File: src/rtl/replicacao_pixel.sv
// replicacao_pixel: zoom-in by pixel replication, streaming a source ROM into a destination RAM.
// Each source pixel costs two ROM wait cycles plus one write per replicated destination pixel.
module replicacao_pixel #(
   parameter int LARGURA_ORIG = 160,
   parameter int ALTURA_ORIG  = 120
) (
   input  logic        clk,
   input  logic        rst,
   input  logic        start,
   input  logic [1:0]  zoom_select,
   input  logic [7:0]  pixel_in,
   output logic [14:0] rom_addr,
   output logic [18:0] ram_addr,
   output logic [7:0]  pixel_out,
   output logic        wren,
   output logic        busy,
   output logic        done
);
   localparam int CW = LARGURA_ORIG > 1 ? $clog2(LARGURA_ORIG) : 1;
   localparam int RW = ALTURA_ORIG > 1 ? $clog2(ALTURA_ORIG) : 1;
   typedef enum logic [1:0] {IDLE, ESPERA, ESCRITA, FINAL} state_t;
   state_t state;
   logic [1:0] lg, dx, dy, em;
   logic [CW-1:0] c;
   logic [RW-1:0] r;
   logic w, last_col, last_pix;
   // escala is always a power of two, so it is held as its log2
   assign em = 2'((3'd1 << lg) - 3'd1);
   assign last_col = c == CW'(LARGURA_ORIG - 1);
   assign last_pix = last_col && r == RW'(ALTURA_ORIG - 1);
   function automatic logic [18:0] addr(input logic [RW-1:0] rr, input logic [CW-1:0] cc,
                                        input logic [1:0] yy, input logic [1:0] sh);
      return ((19'(rr) << sh) + 19'(yy)) * (19'(LARGURA_ORIG) << sh) + (19'(cc) << sh);
   endfunction
   always_ff @(posedge clk) begin
      if (!rst) begin
         state     <= IDLE;
         rom_addr  <= '0;
         ram_addr  <= '0;
         pixel_out <= '0;
         wren      <= 1'b0;
         busy      <= 1'b0;
         done      <= 1'b0;
         lg        <= '0;
         r         <= '0;
         c         <= '0;
         dx        <= '0;
         dy        <= '0;
         w         <= 1'b0;
      end else begin
         unique case (state)
            IDLE: begin
               wren <= 1'b0;
               busy <= 1'b0;
               if (start) begin
                  lg       <= zoom_select[1] ? 2'd2 : {1'b0, zoom_select[0]};
                  r        <= '0;
                  c        <= '0;
                  dx       <= '0;
                  dy       <= '0;
                  w        <= 1'b0;
                  rom_addr <= '0;
                  done     <= 1'b0;
                  busy     <= 1'b1;
                  state    <= ESPERA;
               end
            end
            ESPERA: begin
               w <= ~w;
               if (w) begin
                  pixel_out <= pixel_in;
                  ram_addr  <= addr(r, c, 2'd0, lg);
                  wren      <= 1'b1;
                  state     <= ESCRITA;
               end
            end
            ESCRITA: begin
               if (dx != em) begin
                  dx       <= dx + 2'd1;
                  ram_addr <= ram_addr + 19'd1;
               end else if (dy != em) begin
                  dx       <= '0;
                  dy       <= dy + 2'd1;
                  ram_addr <= addr(r, c, dy + 2'd1, lg);
               end else begin
                  dx   <= '0;
                  dy   <= '0;
                  wren <= 1'b0;
                  if (last_pix) state <= FINAL;
                  else begin
                     state    <= ESPERA;
                     rom_addr <= rom_addr + 15'd1;
                     c        <= last_col ? '0 : c + CW'(1);
                     r        <= last_col ? r + RW'(1) : r;
                  end
               end
            end
            FINAL: begin
               wren  <= 1'b0;
               done  <= 1'b1;
               busy  <= 1'b0;
               state <= IDLE;
            end
         endcase
      end
   end
endmodule
File: config.mk
export PLATFORM = ihp-sg13g2
export DESIGN_NAME = replicacao_pixel
export DESIGN_NICKNAME = d
export VERILOG_FILES = /design/src/rtl/replicacao_pixel.sv
export SDC_FILE = /design/constraint.sdc
export NUM_CORES = 1
export LEC_CHECK = 0
export ABC_AREA = 1
export BUFFER_PORTS_ARGS = -buffer_cell sg13g2_buf_2
export CORE_MARGIN = 20
export CORE_UTILIZATION = 56
export CTS_CLUSTER_SIZE = 7
export DETAILED_ROUTE_END_ITERATION = 7
export GPL_ROUTABILITY_DRIVEN = 0
export PLACE_DENSITY = 0.75
export RECOVER_POWER = 50
export SLEW_MARGIN = 20
export SYNTH_ARGS = -nofsm -noshare
export SYNTH_HDL_FRONTEND = slang
export SYNTH_SLANG_ARGS = --single-unit
File: constraint.sdc
create_clock -name clk -period 7.8 [get_ports clk]
set_clock_uncertainty 0.05 [all_clocks]
set_input_delay 1.17 -clock clk [delete_from_list [all_inputs] [get_ports clk]]
set_output_delay 1.17 -clock clk [all_outputs]
set_load 0.01 [all_outputs]
File: ihp-sg13g2_excerpts/config.mk
# Excerpt of ihp-sg13g2/config.mk
# A value set with ?= is a default, which the design's own settings replace.
export DONT_USE_CELLS += \
sg13g2_lgcp_1 \
sg13g2_sighold \
sg13g2_slgcp_1 \
sg13g2_dfrbp_2
export IO_PLACER_V ?= Metal2
export IO_PLACER_H ?= Metal3
export MIN_ROUTING_LAYER    ?= Metal2
export MAX_ROUTING_LAYER    ?= Metal5
File: ihp-sg13g2_excerpts/tech.lef
# Excerpt of ihp-sg13g2/lef/sg13g2_tech.lef
LAYER Metal1
  TYPE ROUTING ;
  DIRECTION HORIZONTAL ;
  PITCH 0.42 ;
  WIDTH 0.16 ;
END Metal1
LAYER Metal2
  TYPE ROUTING ;
  DIRECTION VERTICAL ;
  PITCH 0.48 ;
  WIDTH 0.20 ;
END Metal2
LAYER Metal3
  TYPE ROUTING ;
  DIRECTION HORIZONTAL ;
  PITCH 0.42 ;
  WIDTH 0.20 ;
END Metal3
LAYER Metal4
  TYPE ROUTING ;
  DIRECTION VERTICAL ;
  PITCH 0.48 ;
  WIDTH 0.20 ;
END Metal4
LAYER Metal5
  TYPE ROUTING ;
  DIRECTION HORIZONTAL ;
  PITCH 0.42 ;
  WIDTH 0.20 ;
END Metal5
# Excerpt of ihp-sg13g2/lef/sg13g2_stdcell.lef
SITE CoreSite
  CLASS CORE ;
  SIZE 0.48 BY 3.78 ;
END CoreSite
File: ihp-sg13g2_excerpts/setRC.tcl
# Excerpt of ihp-sg13g2/setRC.tcl
# kohm/um and pF/um, for estimates until the routed wires are extracted.
set_layer_rc -layer Metal2 -resistance 2.53519E-03 -capacitance 1.69121E-04
set_layer_rc -layer Metal3 -resistance 1.54329E-03 -capacitance 1.82832E-04
set_layer_rc -layer Metal4 -resistance 6.31424E-04 -capacitance 1.66454E-04
set_layer_rc -layer Metal5 -resistance 6.84051E-04 -capacitance 8.57431E-05
set_wire_rc -signal -resistance 2.07259E-03 -capacitance 1.73072E-04
set_wire_rc -clock -resistance 2.48603E-03 -capacitance 1.44812E-04
File: ihp-sg13g2_excerpts/cells.lib
/* Excerpt of the cell library that the flow read, with its values unchanged. Cells: for some kinds
   of gate, the type with the most instances after synthesis (run 1). It also covers part of the
   worst setup path after synthesis (run 1). Delay tables are given for some arcs of that path, cut
   to the rows and columns near its slews and loads. The other tables are samples, cut to their
   first index points. Everything else is left out. */
/* ihp-sg13g2/lib/sg13g2_stdcell_typ_1p20V_25C.lib */
library (sg13g2_stdcell_typ_1p20V_25C) {
  delay_model : table_lookup;
  capacitive_load_unit (1,pf);
  leakage_power_unit : "1pW";
  time_unit : "1ns";
  voltage_unit : "1V";
  input_threshold_pct_fall : 50;
  input_threshold_pct_rise : 50;
  nom_temperature : 25;
  nom_voltage : 1.2;
  output_threshold_pct_fall : 50;
  output_threshold_pct_rise : 50;
  slew_lower_threshold_pct_fall : 20;
  slew_lower_threshold_pct_rise : 20;
  slew_upper_threshold_pct_fall : 80;
  slew_upper_threshold_pct_rise : 80;
  operating_conditions (sg13g2_stdcell_typ_1p20V_25C) {
    process : 1;
    temperature : 25;
    voltage : 1.2;
  }
  power_lut_template (POWER_7x7ds1) {
    variable_1 : input_transition_time;
    variable_2 : total_output_net_capacitance;
  }
  lu_table_template (TIMING_DELAY_7x7ds1) {
    variable_1 : input_net_transition;
    variable_2 : total_output_net_capacitance;
  }
  cell (sg13g2_a21oi_1) {
    area : 9.072;
    cell_leakage_power : 114.477;
    pin (Y) {
      direction : "output";
      function : "!((A1*A2)+B1)";
    }
    pin (A1) {
      direction : "input";
      capacitance : 0.00301392;
    }
    pin (A2) {
      direction : "input";
      capacitance : 0.00304949;
    }
    pin (B1) {
      direction : "input";
      capacitance : 0.00287829;
    }
  }
  cell (sg13g2_a21oi_2) {
    area : 14.5152;
    pin (Y) {
      direction : "output";
      function : "!((A1*A2)+B1)";
      timing () {
        related_pin : "A1";
        timing_sense : negative_unate;
        timing_type : combinational;
        cell_rise (TIMING_DELAY_7x7ds1) {
          index_1 ("0.0186, 0.0966");
          index_2 ("0.001, 0.0468");
          values ( \
            "0.0426892, 0.17852", \
            "0.0672979, 0.210893" \
          );
        }
      }
    }
    pin (A1) {
      direction : "input";
      capacitance : 0.00581304;
    }
    pin (A2) {
      direction : "input";
      capacitance : 0.00608028;
    }
    pin (B1) {
      direction : "input";
      capacitance : 0.00564011;
    }
  }
  cell (sg13g2_buf_16) {
    area : 45.36;
    pin (X) {
      direction : "output";
      function : "A";
      timing () {
        related_pin : "A";
        timing_sense : positive_unate;
        timing_type : combinational;
        cell_rise (TIMING_DELAY_7x7ds1) {
          index_1 ("0.0186, 0.0966");
          index_2 ("0.001, 0.3744");
          values ( \
            "0.0559696, 0.129942", \
            "0.09361, 0.168776" \
          );
        }
      }
    }
    pin (A) {
      direction : "input";
      capacitance : 0.0170499;
    }
  }
  cell (sg13g2_dfrbpq_1) {
    area : 48.9888;
    pin (Q) {
      direction : "output";
      function : "IQ";
      timing () {
        related_pin : "CLK";
        timing_sense : non_unate;
        timing_type : rising_edge;
        cell_rise (TIMING_DELAY_7x7ds1) {
          index_1 ("0.0186, 0.0966");
          index_2 ("0.001, 0.0234");
          values ( \
            "0.156312, 0.221556", \
            "0.193883, 0.259702" \
          );
        }
      }
    }
    pin (CLK) {
      direction : "input";
      capacitance : 0.00276968;
    }
    pin (D) {
      direction : "input";
      capacitance : 0.00141962;
    }
    pin (RESET_B) {
      direction : "input";
      capacitance : 0.00508666;
    }
    ff (IQ,IQN) {
      clear : "RESET_B'";
      clocked_on : "CLK";
      next_state : "D";
    }
  }
  cell (sg13g2_inv_1) {
    area : 5.4432;
    cell_leakage_power : 63.0032;
    pin (Y) {
      direction : "output";
      function : "!(A)";
    }
    pin (A) {
      direction : "input";
      capacitance : 0.00286745;
    }
  }
  cell (sg13g2_inv_4) {
    area : 10.8864;
    pin (Y) {
      direction : "output";
      function : "!(A)";
      timing () {
        related_pin : "A";
        timing_sense : negative_unate;
        timing_type : combinational;
        cell_fall (TIMING_DELAY_7x7ds1) {
          index_1 ("0.0186, 0.0966, 0.174, 0.3294");
          index_2 ("0.001, 0.0936");
          values ( \
            "0.0162646, 0.0721143", \
            "0.0319803, 0.117677", \
            "0.0399339, 0.151627", \
            "0.0498548, 0.202455" \
          );
        }
      }
    }
    pin (A) {
      direction : "input";
      capacitance : 0.0112211;
    }
  }
  cell (sg13g2_nand2_1) {
    area : 7.2576;
    cell_leakage_power : 81.2456;
    pin (Y) {
      direction : "output";
      function : "!(A*B)";
      internal_power () {
        related_pin : "B";
        rise_power (POWER_7x7ds1) {
          index_1 ("0.0186, 0.0966, 0.174");
          index_2 ("0.001, 0.0234, 0.039");
          values ( \
            "0.00191815, 0.00206323, 0.00203896", \
            "0.00176814, 0.00192937, 0.00193448", \
            "0.00188254, 0.00186873, 0.00190522" \
          );
        }
      }
    }
    pin (A) {
      direction : "input";
      capacitance : 0.00288593;
    }
    pin (B) {
      direction : "input";
      capacitance : 0.00297812;
    }
  }
  cell (sg13g2_nand4_1) {
    area : 10.8864;
    pin (Y) {
      direction : "output";
      function : "!(A*B*C*D)";
      timing () {
        related_pin : "A";
        timing_sense : negative_unate;
        timing_type : combinational;
        cell_fall (TIMING_DELAY_7x7ds1) {
          index_1 ("0.0186, 0.0966");
          index_2 ("0.001, 0.0234");
          values ( \
            "0.0571422, 0.23621", \
            "0.0832838, 0.269501" \
          );
        }
      }
    }
    pin (A) {
      direction : "input";
      capacitance : 0.00287103;
    }
    pin (B) {
      direction : "input";
      capacitance : 0.00301034;
    }
    pin (C) {
      direction : "input";
      capacitance : 0.00302907;
    }
    pin (D) {
      direction : "input";
      capacitance : 0.00299934;
    }
  }
  cell (sg13g2_nor2_1) {
    area : 7.2576;
    cell_leakage_power : 82.9235;
    pin (Y) {
      direction : "output";
      function : "!(A+B)";
      internal_power () {
        related_pin : "B";
        rise_power (POWER_7x7ds1) {
          index_1 ("0.0186, 0.0966");
          index_2 ("0.001, 0.0234");
          values ( \
            "0.00214703, 0.00254861", \
            "0.00206685, 0.00230515" \
          );
        }
      }
    }
    pin (A) {
      direction : "input";
      capacitance : 0.00304068;
    }
    pin (B) {
      direction : "input";
      capacitance : 0.00291906;
    }
  }
  cell (sg13g2_nor3_2) {
    area : 16.3296;
    pin (Y) {
      direction : "output";
      function : "!(A+B+C)";
      timing () {
        related_pin : "B";
        timing_sense : negative_unate;
        timing_type : combinational;
        cell_rise (TIMING_DELAY_7x7ds1) {
          index_1 ("0.0186, 0.0966");
          index_2 ("0.001, 0.0468, 0.078");
          values ( \
            "0.0646975, 0.269395, 0.406645", \
            "0.0892436, 0.298488, 0.43628" \
          );
        }
      }
    }
    pin (A) {
      direction : "input";
      capacitance : 0.00575969;
    }
    pin (B) {
      direction : "input";
      capacitance : 0.0057518;
    }
    pin (C) {
      direction : "input";
      capacitance : 0.00557185;
    }
  }
  cell (sg13g2_o21ai_1) {
    area : 9.072;
    cell_leakage_power : 126.64;
    pin (Y) {
      direction : "output";
      function : "!((A1+A2)*B1)";
    }
    pin (A1) {
      direction : "input";
      capacitance : 0.00337155;
    }
    pin (A2) {
      direction : "input";
      capacitance : 0.0033406;
    }
    pin (B1) {
      direction : "input";
      capacitance : 0.00320963;
    }
  }
}
Use of the excerpt's cells after synthesis (run 1)
Cells by type
  nand2_1: count 199, area of all instances 1444.3 um2
  inv_1: count 174, area of all instances 947.1 um2
  nor2_1: count 156, area of all instances 1132.2 um2
  a21oi_1: count 107, area of all instances 970.7 um2
  o21ai_1: count 86, area of all instances 780.2 um2
  dfrbpq_1: count 69, area of all instances 3380.2 um2
  nand4_1: count 10, area of all instances 108.9 um2
  a21oi_2: count 7, area of all instances 101.6 um2
  inv_4: count 2, area of all instances 21.8 um2
  buf_16: count 1, area of all instances 45.4 um2
  nor3_2: count 1, area of all instances 16.3 um2
  types not in the excerpt (25): count 392, area of all instances 4131.2 um2
  total: count 1204, area of all instances 13079.8 um2

Worst setup path after synthesis (run 1), arc by arc
OpenSTA, ideal clock, no wires.
Start of the path
  path type: register to register
  clock arrival at the launching flip-flop: 0.0000 ns
Arc by arc
  dfrbpq_1: timing arc CLK->Q, edges rise->rise, input slew 0.0000 ns, fanout 1, load 0.0173 pF, cell delay 0.1948 ns
  buf_16: timing arc A->X, edges rise->rise, input slew 0.0798 ns, fanout 8, load 0.0372 pF, cell delay 0.0928 ns
  inv_4: timing arc A->Y, edges rise->fall, input slew 0.0260 ns, fanout 4, load 0.0137 pF, cell delay 0.0258 ns
  nor2_2: timing arc B->Y, edges fall->rise, input slew 0.0180 ns, fanout 5, load 0.0267 pF, cell delay 0.1086 ns
  inv_4: timing arc A->Y, edges rise->fall, input slew 0.1264 ns, fanout 5, load 0.0201 pF, cell delay 0.0548 ns
  nor2_1: timing arc B->Y, edges fall->rise, input slew 0.0388 ns, fanout 3, load 0.0118 pF, cell delay 0.1066 ns
  nor2_2: timing arc A->Y, edges rise->fall, input slew 0.1167 ns, fanout 3, load 0.0114 pF, cell delay 0.0742 ns
  nor3_2: timing arc B->Y, edges fall->rise, input slew 0.0477 ns, fanout 5, load 0.0174 pF, cell delay 0.1478 ns
  nand3_1: timing arc A->Y, edges rise->fall, input slew 0.1482 ns, fanout 4, load 0.0166 pF, cell delay 0.1920 ns
  nand2_2: timing arc B->Y, edges fall->rise, input slew 0.1718 ns, fanout 6, load 0.0260 pF, cell delay 0.1189 ns
  nand2_2: timing arc A->Y, edges rise->fall, input slew 0.0921 ns, fanout 2, load 0.0057 pF, cell delay 0.0597 ns
  nand3_1: timing arc A->Y, edges fall->rise, input slew 0.0429 ns, fanout 3, load 0.0088 pF, cell delay 0.0574 ns
  [... 13 more ...]
  nand4_1: timing arc A->Y, edges rise->fall, input slew 0.0326 ns, fanout 3, load 0.0109 pF, cell delay 0.1413 ns
  nand2_2: timing arc B->Y, edges fall->rise, input slew 0.1553 ns, fanout 2, load 0.0116 pF, cell delay 0.0816 ns
  nor2_2: timing arc A->Y, edges rise->fall, input slew 0.0609 ns, fanout 2, load 0.0083 pF, cell delay 0.0491 ns
  nand2_1: timing arc A->Y, edges fall->rise, input slew 0.0321 ns, fanout 1, load 0.0029 pF, cell delay 0.0322 ns
  nand2_1: timing arc A->Y, edges rise->fall, input slew 0.0284 ns, fanout 1, load 0.0055 pF, cell delay 0.0523 ns
  nand2_2: timing arc A->Y, edges fall->rise, input slew 0.0492 ns, fanout 2, load 0.0086 pF, cell delay 0.0403 ns
  nand2_2: timing arc A->Y, edges rise->fall, input slew 0.0358 ns, fanout 1, load 0.0028 pF, cell delay 0.0366 ns
  nand2_1: timing arc A->Y, edges fall->rise, input slew 0.0273 ns, fanout 1, load 0.0029 pF, cell delay 0.0308 ns
  nand3_1: timing arc A->Y, edges rise->fall, input slew 0.0261 ns, fanout 1, load 0.0028 pF, cell delay 0.0577 ns
  nand2_1: timing arc A->Y, edges fall->rise, input slew 0.0521 ns, fanout 1, load 0.0057 pF, cell delay 0.0471 ns
  nand2_2: timing arc A->Y, edges rise->fall, input slew 0.0416 ns, fanout 1, load 0.0059 pF, cell delay 0.0453 ns
  a21oi_2: timing arc A1->Y, edges fall->rise, input slew 0.0367 ns, fanout 1, load 0.0014 pF, cell delay 0.0496 ns
End of the path
  arrival time: 2.8759 ns
  required time: 7.6255 ns
  setup slack: 4.7496 ns

==> flow_results.org, run 1 <==
** Outcome
- Outcome :: finished with violations
- The checks that failed: fanout limit.

** Power and ir drop
- Peak supply drop :: 3820 uV
- After layout, the design draws a total of 1.55 mW.
- Power density over the cells :: between 100 and 150 mW/mm^2
- Standby leakage power :: 533 nW

** Setup path
- Worst flop-to-flop path endpoint :: ram_addr[18]
- Worst path most repeated cell :: nand2_2
- The number of buffers and inverters on the critical path is 2.
- Maximum fanout count along the critical path :: 8
- Number of cells traversed by the worst register-to-register path :: 35
- Cell family contributing the most delay on the critical path :: simple AND/OR/NAND/NOR gates
- The critical path in this run is classified as flop to flop.
- CP max stage cell :: nor2_1
- STA classifies the critical path endpoint as a flop.
- For this run, the slowest stage of the critical path takes just under 0.3 ns.
- R2r startpoint :: lg[1]
- Arrival time at the worst endpoint :: 4.25 ns
- Critical path required time :: a little under 8 ns
- Reg-to-reg slack, setup :: 3.67 ns
- The worst setup path is launched from a flop.

** Cells and area
- After filler insertion, the fill cell instance count of the layout stands at 1301.
- The number of antenna diodes in the final layout is 0.
- Measured on the finished design, the core utilization comes to approximately 66%.
- The area growth from synthesis to layout is 12.8%.
- The net count of the finished layout is ~1400.
- Share of layout cells above drive strength 1 :: 7.64%

** Timing
- The number of failing hold endpoints at the final stage came to 0.
- The number of max-fanout violations in the final report was 1.
- In this run the tightest slew margin relative to its limit is 86.6%.
- In the finished design, the share of the clock period the worst path needs comes to 53.0%.
- For the pin with the worst max-slew slack, the measured transition is 0.336 ns.
- The smallest clock period supported by the final layout is computed as 4.13 ns.
- Setup repair after global routing left no endpoint under its margin.
- The count of pins over their slew limit came to 0.
- Setup total negative slack on the finished layout was measured at 0 ns.
- Setup violations remaining at the end of the flow were counted as 0.
- Based on the critical path, the design can be clocked at up to 242 MHz.

** Global route
- In the global route stage, overall resource usage came out at 9.46%.
- For this run, global-route usage on Metal3 was measured as 15.0%.
- The initial antenna violation count was 0.
- Global-route wire length before repair :: 42.4 mm
- For this run the aggregate overflow at the end of global routing stands at 0.
- Global-route track usage on Metal4 :: 0.0605%
- Largest net degree at the start of global routing :: 17
- The number of global-route vias before repair is 7424.
- In the global route stage, Metal2 resource usage came out at approximately a quarter.
- Layer with the highest usage after global routing :: Metal2

** Routing
- Wirelength per Cell :: 19.1 um
- Wires add up to 26.0 mm.
- Using the TritonRoute via totals, the vias-per-cell ratio works out to 5.64.
- Number of DRC markers in iteration 0 :: 357
- Drt first pass iters :: 4
- Number of vias after detailed routing :: 7670
- Once detail routing completed, the nets flagged for antenna violations numbered 0.
- In the routed design, unresolved DRC markers number 0.

** Clocking
- Sink count of the clock tree :: 69
- TritonCTS created 17 clock buffers.
- Hold repair after CTS inserted 0 buffers.
- Once the clock tree was built, the setup fixing pass inserted 0 buffers.
- After clock tree synthesis, the repair step resized 0 gates.
- Skew-Pair Late Insertion Delay :: 0.30 ns
- TritonCTS built the clock tree.
- In this run the clock root is driven by a buf_8.
- Count of H-tree levels built during CTS :: 4
- Counting along the longest clock path gives a buffer depth of 2.
- Clock transition time at the flip-flop clock pins of the worst setup and hold paths :: 0.03 ns

** Die
- The region available for standard cell placement spans approximately 0.023 sq mm.
- For this configuration, the core starts out at a cell density of 58.1%.
- The flow inserted 0 tap cells.
- 58 I/O pins were placed.
- In this run the horizontal extent of the chip is 193 um.
- The floorplan step set the die height to between 150 and 200 um.
- Area of the die :: 0.0372 sq mm
- After floorplanning, the core was divided into 39 placement rows.

** Worst hold path
- Worst hold path startpoint :: rom_addr[9]
- The tightest min-delay check is of the flop to flop type.
- Counting instances, the worst hold path has a depth of 2.
- Sink of the worst hold path :: rom_addr[9]

** Placement
- The wire-length estimate of the detail-placed layout is 21.4 mm.
- Number of port buffers :: 57

** Logic synthesis
- For this run, the leading register cell type out of synthesis is dfrbpq_1.
- Number of distinct library cell variants in the gate-level netlist after synthesis :: 36
- Synth Instances :: 1204
- Most used standard cell by instance count after synthesis :: nand2_1
- In the post-synthesis netlist, the biggest area contributors are dfrbpq_1, nand2_1, nor2_1, a21oi_1, inv_1.
- Cell type with the highest aggregate area in the netlist :: dfrbpq_1
- In this run the biggest area consumer among cell types represents 25.8% of the synthesized area.
- Sequential area share after synthesis :: 25.8%
- For this run, the number of Yosys warnings is 1.
- Yosys reg bits :: 69
- The commonest cells after synthesis are nand2_1, inv_1, nor2_1, a21oi_1, nand3_1.
- A synthesized cell averages between 10 and 15 sq um.
- The cell area that synthesis handed to floorplanning was approximately 0.013 sq mm.

** Job
- Number of max-cap violations :: 0
[worst reg2reg max path: cells and delay by family, from the launching register on]
family	cells	stage delay, ns
and+or+nand+nor	29	2.95
buffers and inverters	2	0.37
xor gates and xnor gates	1	0.11
AOI/OAI and AO/OA	3	0.26
DFF	1	0.26
[layout by cell type (no fill, tap or decap), types with 10 or more instances in the layout]
cell      instances
nand2_2          40
buf_16           16
buf_1            91
tiehi            69
xnor2_1          41
nand2_1         199
a21oi_1         107
a21o_1           10
inv_1           185
and2_1           10
nor2b_1          27
nor2_1          157
xor2_1           25
o21ai_1          86
nand4_1          10
nand3_1          91
a221oi_1         12
nand2b_1         17
buf_2            11
dfrbpq_1         69
nor3_1           32
nor2_2           17
[cell type report]
type | count | area [sq um] | area share (%)
Clock inverter | 11 | 59.9 | 0.406
Sequential cell | 69 | 3380 | 22.9
Inverter | 183 | 1020 | 6.91
Tie cell | 69 | 501 | 3.39
Clock buffer | 17 | 749 | 5.08
Multi-Input combinational cell | 910 | 8280 | 56.1
Timing Repair Buffer | 102 | 760 | 5.15
[worst max-delay path by stage]
| stage | from | endpoint | cells past startpoint |
|---|---|---|---|
| after floorplan | lg[1] | ram_addr[17] | 36 |
| after global placement | lg[1] | ram_addr[18] | 33 |
| after detailed placement | lg[1] | ram_addr[17] | 33 |
| after CTS | lg[1] | ram_addr[17] | 33 |
| after global routing | lg[1] | ram_addr[18] | 35 |
| final | lg[1] | ram_addr[18] | 35 |
[registers in the layout, summed over array words and instances, names as in the netlist]
register,count
w,1
c,8
pixel_out,8
r,7
dy,2
wren,1
state,2
done,1
lg,2
rom_addr,15
ram_addr,19
busy,1
dx,2
[kinds of logic after synthesis]
| group | after synthesis | synth area share, % |
|---|---|---|
| simple gates | 617 | 39.2 |
| compound gates | 227 | 16.9 |
| buf+inv | 224 | 10.7 |
| flops | 69 | 25.8 |
| other cells | 1 | 0.0555 |
| xor+xnor | 66 | 7.32 |
[stage by stage]
stage	cells	area [sq um]	hold WS [ns]	setup WS, ns
final	1361	14800	0.246	3.67
after global routing	1361	14800	0.269	3.18
after CTS	1361	14800	0.247	3.86
after detailed placement	1333	14000	0.239	3.86
after global placement	1333	14000	0.234	3.92
after floorplan	1272	13600	0.225	4.75
[power breakdown]
group | total, mW | switching [mW] | internal [mW]
logic | 0.506 | 0.334 | 0.172
clock network | 0.445 | 0.134 | 0.311
registers | 0.603 | 0.0326 | 0.570
total | 1.55 | 0.500 | 1.05
[layer usage]
layer	routed length, um	up-vias
Metal5	45	-
Metal4	866	4
Metal3	11200	152
Metal2	13800	3377
Metal1	-	4137
Power figures use the tool's default switching activity.
==> inputs of run 2 (changes only) <==
==> constraint.sdc (replaced) <==
create_clock -name clk -period 4.28 [get_ports clk]
set_clock_uncertainty 0.05 [all_clocks]
set_input_delay 0.642 -clock clk [delete_from_list [all_inputs] [get_ports clk]]
set_output_delay 0.642 -clock clk [all_outputs]
set_load 0.01 [all_outputs]
==> run 2 against run 1 <==
Compared with the run above: the flow still finishes with violations (fanout limit); sequential share of layout area about the same; critical path depth decreased by 2; routed wire length decreased by 0.43%; count of clock-buffer cells in the layout unchanged; non-clock buffer count increased by 1; die area unchanged; sequential cell count unchanged; final area about the same; critical endpoint is now ram_addr[17]; largest power group unchanged.
==> flow_results.org, run 2 (synthesized netlist as in run 1, its figures left out) <==
** Outcome
- Outcome :: finished with violations
- The checks that failed: fanout limit.

** Setup path
- Cell family contributing the most delay on the critical path :: simple AND/OR/NAND/NOR gates
- Sort of element at the end of the critical path :: flop
- Critical path required time :: 4.40 ns (-3.52 ns)
- Number of cells traversed by the worst register-to-register path :: 33 (-5.7%)
- Arrival time at the worst endpoint :: 3.85 ns (-0.40 ns)
- The setup path with the least slack is of type flop to flop.
- Worst path most repeated cell :: nand2_2
- The maximum fanout encountered on the critical timing path came to 8 (unchanged).
- Highest cell delay on the worst timing path :: 0.23 ns (-0.06 ns)
- CP startpoint kind :: flop
- The buffer and inverter count on the worst path was 1 (-1).
- In this run the critical register-to-register path is launched from lg[1].
- The setup slack on the worst flop-to-flop path is 0.55 ns (-3.12 ns).
- The endpoint identified for the worst register-to-register timing path is ram_addr[17].
- CP max stage cell :: nand3_1

** Clocking
- The later-pin clock latency in the skew report is 0.29 ns (about the same).
- The number of post-CTS setup repair buffers came to 0 (unchanged).
- Clock tree from TritonCTS :: built
- The number of cells upsized or downsized after cts was 0 (unchanged).
- The root buffer cell chosen for the clock tree is buf_8.
- Clock transition time at the flip-flop clock pins of the worst setup and hold paths :: 0.03 ns (about the same)
- The H-tree level count came to 4 (unchanged).
- The maximum number of buffers from clock root to sink is 2 (unchanged).
- Sink count of the clock tree :: 69 (unchanged)
- The post-cts hold buffer count was 0 (unchanged).
- The total CTS buffers is 17 (unchanged).

** Placement
- Dpl hpwl :: 21.5 mm (+0.68%)
- Number of port buffers :: 57 (unchanged)
- Post-detailed-placement cell area :: 0.0140 sq mm (about the same)

** Cells and area
- Register bank with the most flops :: ram_addr
- Commonest cells after routing, fill and taps aside :: nand2_1, inv_1, nor2_1
- Finished Cell Area :: 0.0148 sq mm (about the same)
- Layout Area Growth over Synthesis :: 12.9% (about the same)
- Top Registers :: ram_addr (19), rom_addr (15)
- The number of diodes came to 0 (unchanged).
- Fill cell count :: 1351 (+3.8%)
- Share of layout cells above drive strength 1 :: 7.71% (+0.068 points)
- The final cell utilization of the core came to 65.6% (about the same).
- The library cell used most frequently in the layout, excluding fill and tap cells, is nand2_1.
- Number of flip-flops under the largest register name :: 19 (unchanged)
- The layout net count came to 1366 (+0.073%).

** Global route
- Number of antenna violations at the first check in global routing :: 0 (unchanged)
- The first-pass GRT wire length is 42.3 mm (-0.25%).
- Via count of the first global-routing pass :: 7471 (+0.63%)
- The total routing usage reported by global routing is 9.44% (-0.024 points).
- The global-route congestion overflow total is 0 (unchanged).
- The pin count of the biggest net entering global routing came to 17 (unchanged).

** Timing
- The number of failing hold endpoints at the final stage came to 0 (unchanged).
- Pins over their slew limit :: 0 (unchanged)
- Max Clk Rate :: 268 MHz (+11%)
- Setup repair after global routing missed its margin :: false
- The transition time at the pin with the least slew margin is 0.336 ns (+0.000566 ns).
- Total negative setup slack :: 0 ns (unchanged)
- Hold WS :: 0.248 ns (+0.00207 ns)
- The number of max-fanout violations in the final report is 1 (unchanged).
- The post-layout minimum cycle time is 3.73 ns (-0.398 ns).
- The setup-violating endpoint count in the final report is 0 (unchanged).
- The post-route fraction of the period consumed by the critical path was 87.3% (+34 points).
- Slew Limit Headroom :: 86.6% (about the same)

** Job
- The max capacitance violation total is 0 (unchanged).

** Power and ir drop
- The maximum resistive drop on vdd was 5140 uV (+35%).
- Standby leakage power :: 523 nW (-1.9%)
- Power density over the cells :: 191 mW/mm^2 (+81%)

** Worst hold path
- Worst hold path startpoint :: done
- The worst hold path terminates at done.
- Class of the most critical hold timing path :: flop to flop
- Hold path cells :: 2 (unchanged)

** Die
- The count of inserted tapcells was 0 (unchanged).
- Number of top-level pins :: 58 (unchanged)
- The starting density of the core is 58.1% (unchanged).
- Area of the die :: 0.0372 sq mm (unchanged)
- Core Region :: 0.0225 sq mm (unchanged)
- Die Y-Extent :: 193 um (unchanged)
- Total number of placement rows :: 39 (unchanged)
- The width of the die came to 193 um (unchanged).

** Routing
- The overall routed net length was 25.8 mm (-0.43%).
- DRC viols :: 0 (unchanged)
- ANT nets after route :: 0 (unchanged)
- Number of DRC markers in iteration 0 :: 328 (-8.1%)
- Number of vias after detailed routing :: 7617 (-0.69%)
- The routed length per instance is 19.0 um (-0.50%).
- Drt first pass iters :: 4 (unchanged)
- Post-detailed-route via-to-cell ratio :: 5.59 (-0.76%)
==> run 2: cell count changes in the layout (fill, tap and decap cells not counted) <==
cell    change
nor2_2      +1
buf_1       +1
nor2_1      -1
==> run 2: through the flow <==
| step | setup slack (ns) | std cells | power (mW) |
|---|---|---|---|
| after floorplan | 1.23 | 1272 | 1.78 |
| after global placement | 0.694 | 1334 | 2.03 |
| after detailed placement | 0.614 | 1334 | 2.04 |
| after CTS | 0.629 | 1362 | 2.86 |
| after global routing | 0.136 | 1362 | 3.00 |
| final | 0.546 | 1362 | 2.82 |
==> run 2: routing by layer <==
| metal | share of wire [%] | wire length [um] | up-vias | global-route usage (%) |
|---|---|---|---|---|
| Metal1 | - | - | 4145 | - |
| Metal4 | 2.8 | 719 | 0 | 0 |
| Metal3 | 43 | 11200 | 142 | 15.0 |
| Metal2 | 54 | 14000 | 3330 | 23.7 |
| Metal5 | 0 | 0 | - | 0 |
==> run 2: final cells by class <==
class	instances	area [sq um]	share of cell area (%)
multi-input cells	910	8290	56.1
flip-flops and latches	69	3380	22.9
inverters	183	1020	6.91
repair buffers	103	767	5.20
clock buffers	17	749	5.07
tie cells	69	501	3.39
clock inverters	11	59.9	0.406
==> run 2: power by group <==
| part | internal, mW | switching [mW] | total [mW] |
|---|---|---|---|
| clock | 0.566 | 0.236 | 0.802 |
| combinational | 0.315 | 0.606 | 0.921 |
| sequential | 1.04 | 0.0559 | 1.10 |
| total | 1.92 | 0.898 | 2.82 |
==> run 2: worst register-to-register path, delay by kind of cell (launching register included) <==
kind                      cells  stage delay (ns)
buffers and inverters         1             0.17
and+or+nand+nor              28             2.81
AOI/OAI and AO/OA             3             0.26
DFF                           1             0.22
xor gates and xnor gates      1             0.11
==> run 2: worst max-delay path by stage <==
stage	start	endpoint	slack (ns)	cells past startpoint
2_1_floorplan	lg[1]	ram_addr[17]	1.23	36
3_3_place_gp	lg[1]	ram_addr[17]	0.69	32
3_5_place_dp	lg[1]	ram_addr[17]	0.61	33
4_1_cts	lg[1]	ram_addr[17]	0.63	33
5_1_grt	lg[1]	ram_addr[17]	0.14	31
6_report	lg[1]	ram_addr[17]	0.55	33
==> inputs of run 3 (changes only) <==
--- a/config.mk
+++ b/config.mk
@@ -6,13 +6,15 @@
 export NUM_CORES = 1
 export LEC_CHECK = 0
 export ABC_AREA = 1
-export BUFFER_PORTS_ARGS = -buffer_cell sg13g2_buf_2
+export CELL_PAD_IN_SITES_DETAIL_PLACEMENT = 1
+export CELL_PAD_IN_SITES_GLOBAL_PLACEMENT = 2
 export CORE_MARGIN = 20
-export CORE_UTILIZATION = 56
+export CORE_UTILIZATION = 39
 export CTS_CLUSTER_SIZE = 7
 export DETAILED_ROUTE_END_ITERATION = 7
+export DONT_BUFFER_PORTS = 1
 export GPL_ROUTABILITY_DRIVEN = 0
-export PLACE_DENSITY = 0.75
+export PLACE_DENSITY_LB_ADDON = 0.1
 export RECOVER_POWER = 50
 export SLEW_MARGIN = 20
 export SYNTH_ARGS = -nofsm -noshare
==> run 3 against run 2 <==
Compared with the run above: the flow still finishes with violations (fanout limit); utilization is 21 points lower; combinational power fell by 7.1%; first-iteration DRC count is 20% lower; setup slack got worse by 0.058 ns; final area fell by 2.9%; power is 0.23% lower; sequential cell count did not move; routed wire length increased by 16%; count of clock-buffer cells in the layout unchanged; worst hold slack improved by 0.0074 ns; critical endpoint is now ram_addr[18]; largest power group unchanged; highest routed layer unchanged.
==> flow_results.org, run 3 (synthesized netlist as in run 1, its figures left out) <==
** Setup path
- Number of cells traversed by the worst register-to-register path :: 30 (-9.1%)
- Maximum fanout count along the critical path :: 8 (unchanged)
- R2r startpoint :: lg[0]
- The worst setup path is of the flop to flop kind.
- Highest cell delay on the worst timing path :: 0.24 ns (about the same)
- Among the stages of the critical path, the cell type that occurs most often is nand3_1.
- The setup slack on the worst flop-to-flop path came to 0.49 ns (-0.06 ns).
- Arrival time at the worst endpoint :: 3.92 ns (+0.07 ns)
- The critical path data required time was 4.40 ns (about the same).
- The worst setup path is launched from a flop.
- CP max stage cell :: dfrbpq_1
- STA classifies the critical path endpoint as a flop.
- Launching element of the worst setup path :: lg[0]

** Clocking
- Number of buffers inserted during clock tree synthesis :: 17 (unchanged)
- Clock root cell :: buf_8
- Skew-Pair Late Insertion Delay :: 0.31 ns (+0.02 ns)
- Clock transition time at the flip-flop clock pins of the worst setup and hold paths :: 0.03 ns (about the same)
- The H-tree level count is 4 (unchanged).
- The clock net sink count came to 69 (unchanged).
- Clock tree from TritonCTS :: built
- The post-cts hold buffer count is 0 (unchanged).
- The maximum number of buffers from clock root to sink is 2 (unchanged).

** Routing
- Wirelength per Cell :: 23.0 um (+21%)
- Drt first pass iters :: 4 (unchanged)
- The wire length on Metal4 was 321 um (-55%).
- Total length of routed Metal3 wires :: 12.3 mm (+10%)
- The count of nets left with antenna violations after detail routing is 0 (unchanged).
- The number of DRC violations after detailed-routing iteration 0 came to 264 (-20%).
- Number of vias after detailed routing :: 7371 (-3.2%)
- The post-route DRC violation count was 0 (unchanged).
- Metal2 routed wirelength after detailed routing :: 17.5 mm (+25%)
- Post-detailed-route via-to-cell ratio :: 5.64 (+0.92%)
- Total wirelength of the detailed-routed design :: 30.1 mm (+16%)

** Global route
- The pin count of the biggest net entering global routing was 30 (+13).
- The initial antenna violation count was 0 (unchanged).
- Overall overflow remaining after global route :: 0 (unchanged)
- Global-route wire length before repair :: 48.5 mm (+15%)
- The number of global-route vias before repair is 7782 (+4.2%).
- The total routing usage reported by global routing was 8.29% (-1.2 points).

** Cells and area
- Post-layout nets :: 1310 (-4.1%)
- Finished Cell Area :: 0.0143 sq mm (-2.9%)
- Most common cell after layout, fill and taps aside :: nand2_1
- Register bank with the most flops :: ram_addr
- Share of layout cells above drive strength 1 :: 7.35% (-0.36 points)
- In the layout the commonest cells are nand2_1, inv_1, nor2_1.
- Layout Area Growth over Synthesis :: 9.67%
- The largest registers in the layout are ram_addr (19), rom_addr (15).
- The number of flip-flops under the largest register name came to 19 (unchanged).
- The number of diodes was 0 (unchanged).
- The final cell utilization of the core came to 44.2% (-21 points).
- Cell Count, Final, Fillers Out :: 1306 (-4.1%)

** Worst hold path
- Worst hold path startpoint :: w
- Class of the most critical hold timing path :: flop to flop
- The number of cells on the worst hold path was 2 (unchanged).

** Power and ir drop
- The maximum resistive drop on vdd is 2740 uV (-47%).
- The power density over the cells came to 196 mW/mm^2 (+2.7%).
- The reported leakage power was 1040 nW (+99%).
- The total power is 2.81 mW (-0.23%).

** Timing
- Slew Limit Headroom :: 84.0% (-2.6 points)
- Pins over their slew limit :: 0 (unchanged)
- The number of max-fanout violations in the final report is 1 (unchanged).
- Fin crit share :: 88.6% (+1.4 points)
- The transition time at the pin with the least slew margin came to 0.402 ns (+0.0654 ns).
- Worst Slack Setup Final :: 0.487 ns (-0.0582 ns)
- Total negative setup slack :: 0 ns (unchanged)
- The number of failing hold endpoints at the final stage is 0 (unchanged).
- Setup-violating endpoint count in the final report :: 0 (unchanged)
- The maximum achievable frequency came to 264 MHz (-1.5%).
- Minimum clock period after layout :: 3.79 ns (+0.0582 ns)
- The worst hold margin was 0.256 ns (+0.00737 ns).

** Die
- The row count was 47 (+21%).
- Die span in x :: 223 um (+16%)
- The starting density of the core came to 40.3% (-18 points).
- Core Region :: 0.0325 sq mm (+44%)
- Number of top-level pins :: 58 (unchanged)
- Die Y-Extent :: 223 um (+16%)
- The total die area was 0.0498 sq mm (+34%).
- Total number of tap cells :: 0 (unchanged)

** Placement
- Number of port buffers :: 0 (-100%)
- Dpl hpwl :: 25.2 mm (+17%)
- The worst setup slack after placement came to 0.425 ns (-0.189 ns).
- The placed standard-cell area was 0.0135 sq mm (-4.0%).
- Placed instance count :: 1271 (-4.7%)

** Outcome
- The flow ran to the end, but the final reports show violations.
- Violations in the final reports :: fanout limit

** Job
- The max capacitance violation total came to 0 (unchanged).
==> run 3: cell types whose count changed in the layout (fill, tap and decap cells not counted), sizes merged <==
cell,delta
buf,-56
==> run 3: worst max-delay path, delay by kind of cell, from the launching register on <==
family	cells	cell delay [ns]
simple gates	18	1.98
xor+xnor	1	0.17
buf+inv	7	0.86
compound gates	4	0.35
flops	1	0.24
==> run 3: cell type report <==
cell class	instances	area (sq um)
clock buffer	17	749
inverter	183	1020
sequential	69	3380
multi-input combinational	910	8290
tie	69	501
timing repair buffer	47	343
clock inverter	11	59.9
fill	2597	18100
==> run 3: where the power goes <==
part	switching, mW	total, mW	internal [mW]
Clock	0.249	0.817	0.567
Sequential	0.0990	1.14	1.04
Combinational	0.577	0.856	0.280
Total	0.924	2.81	1.89
==> run 3: routing by layer <==
layer / vias up / GRT usage [%] / part of all wire (%)
Metal5: - / 0 / 0
Metal4: 0 / 0.0356 / 1.1
Metal3: 43 / 12.3 / 41
Metal2: 3309 / 21.9 / 58
Metal1: 4019 / - / -
==> run 3: worst paths after layout <==
check,endpoint
worst max-delay path,ram_addr[18]
worst min-delay path,w
worst max register to register,ram_addr[18]
worst min register to register,w
==> run 3: timing repair <==
item / in CTS / in global routing
endpoints found under the hold margin: 0 / 0
endpoints found under the setup margin: 0 / 4
setup buffers: 0 / 7
resized for setup: 0 / 1
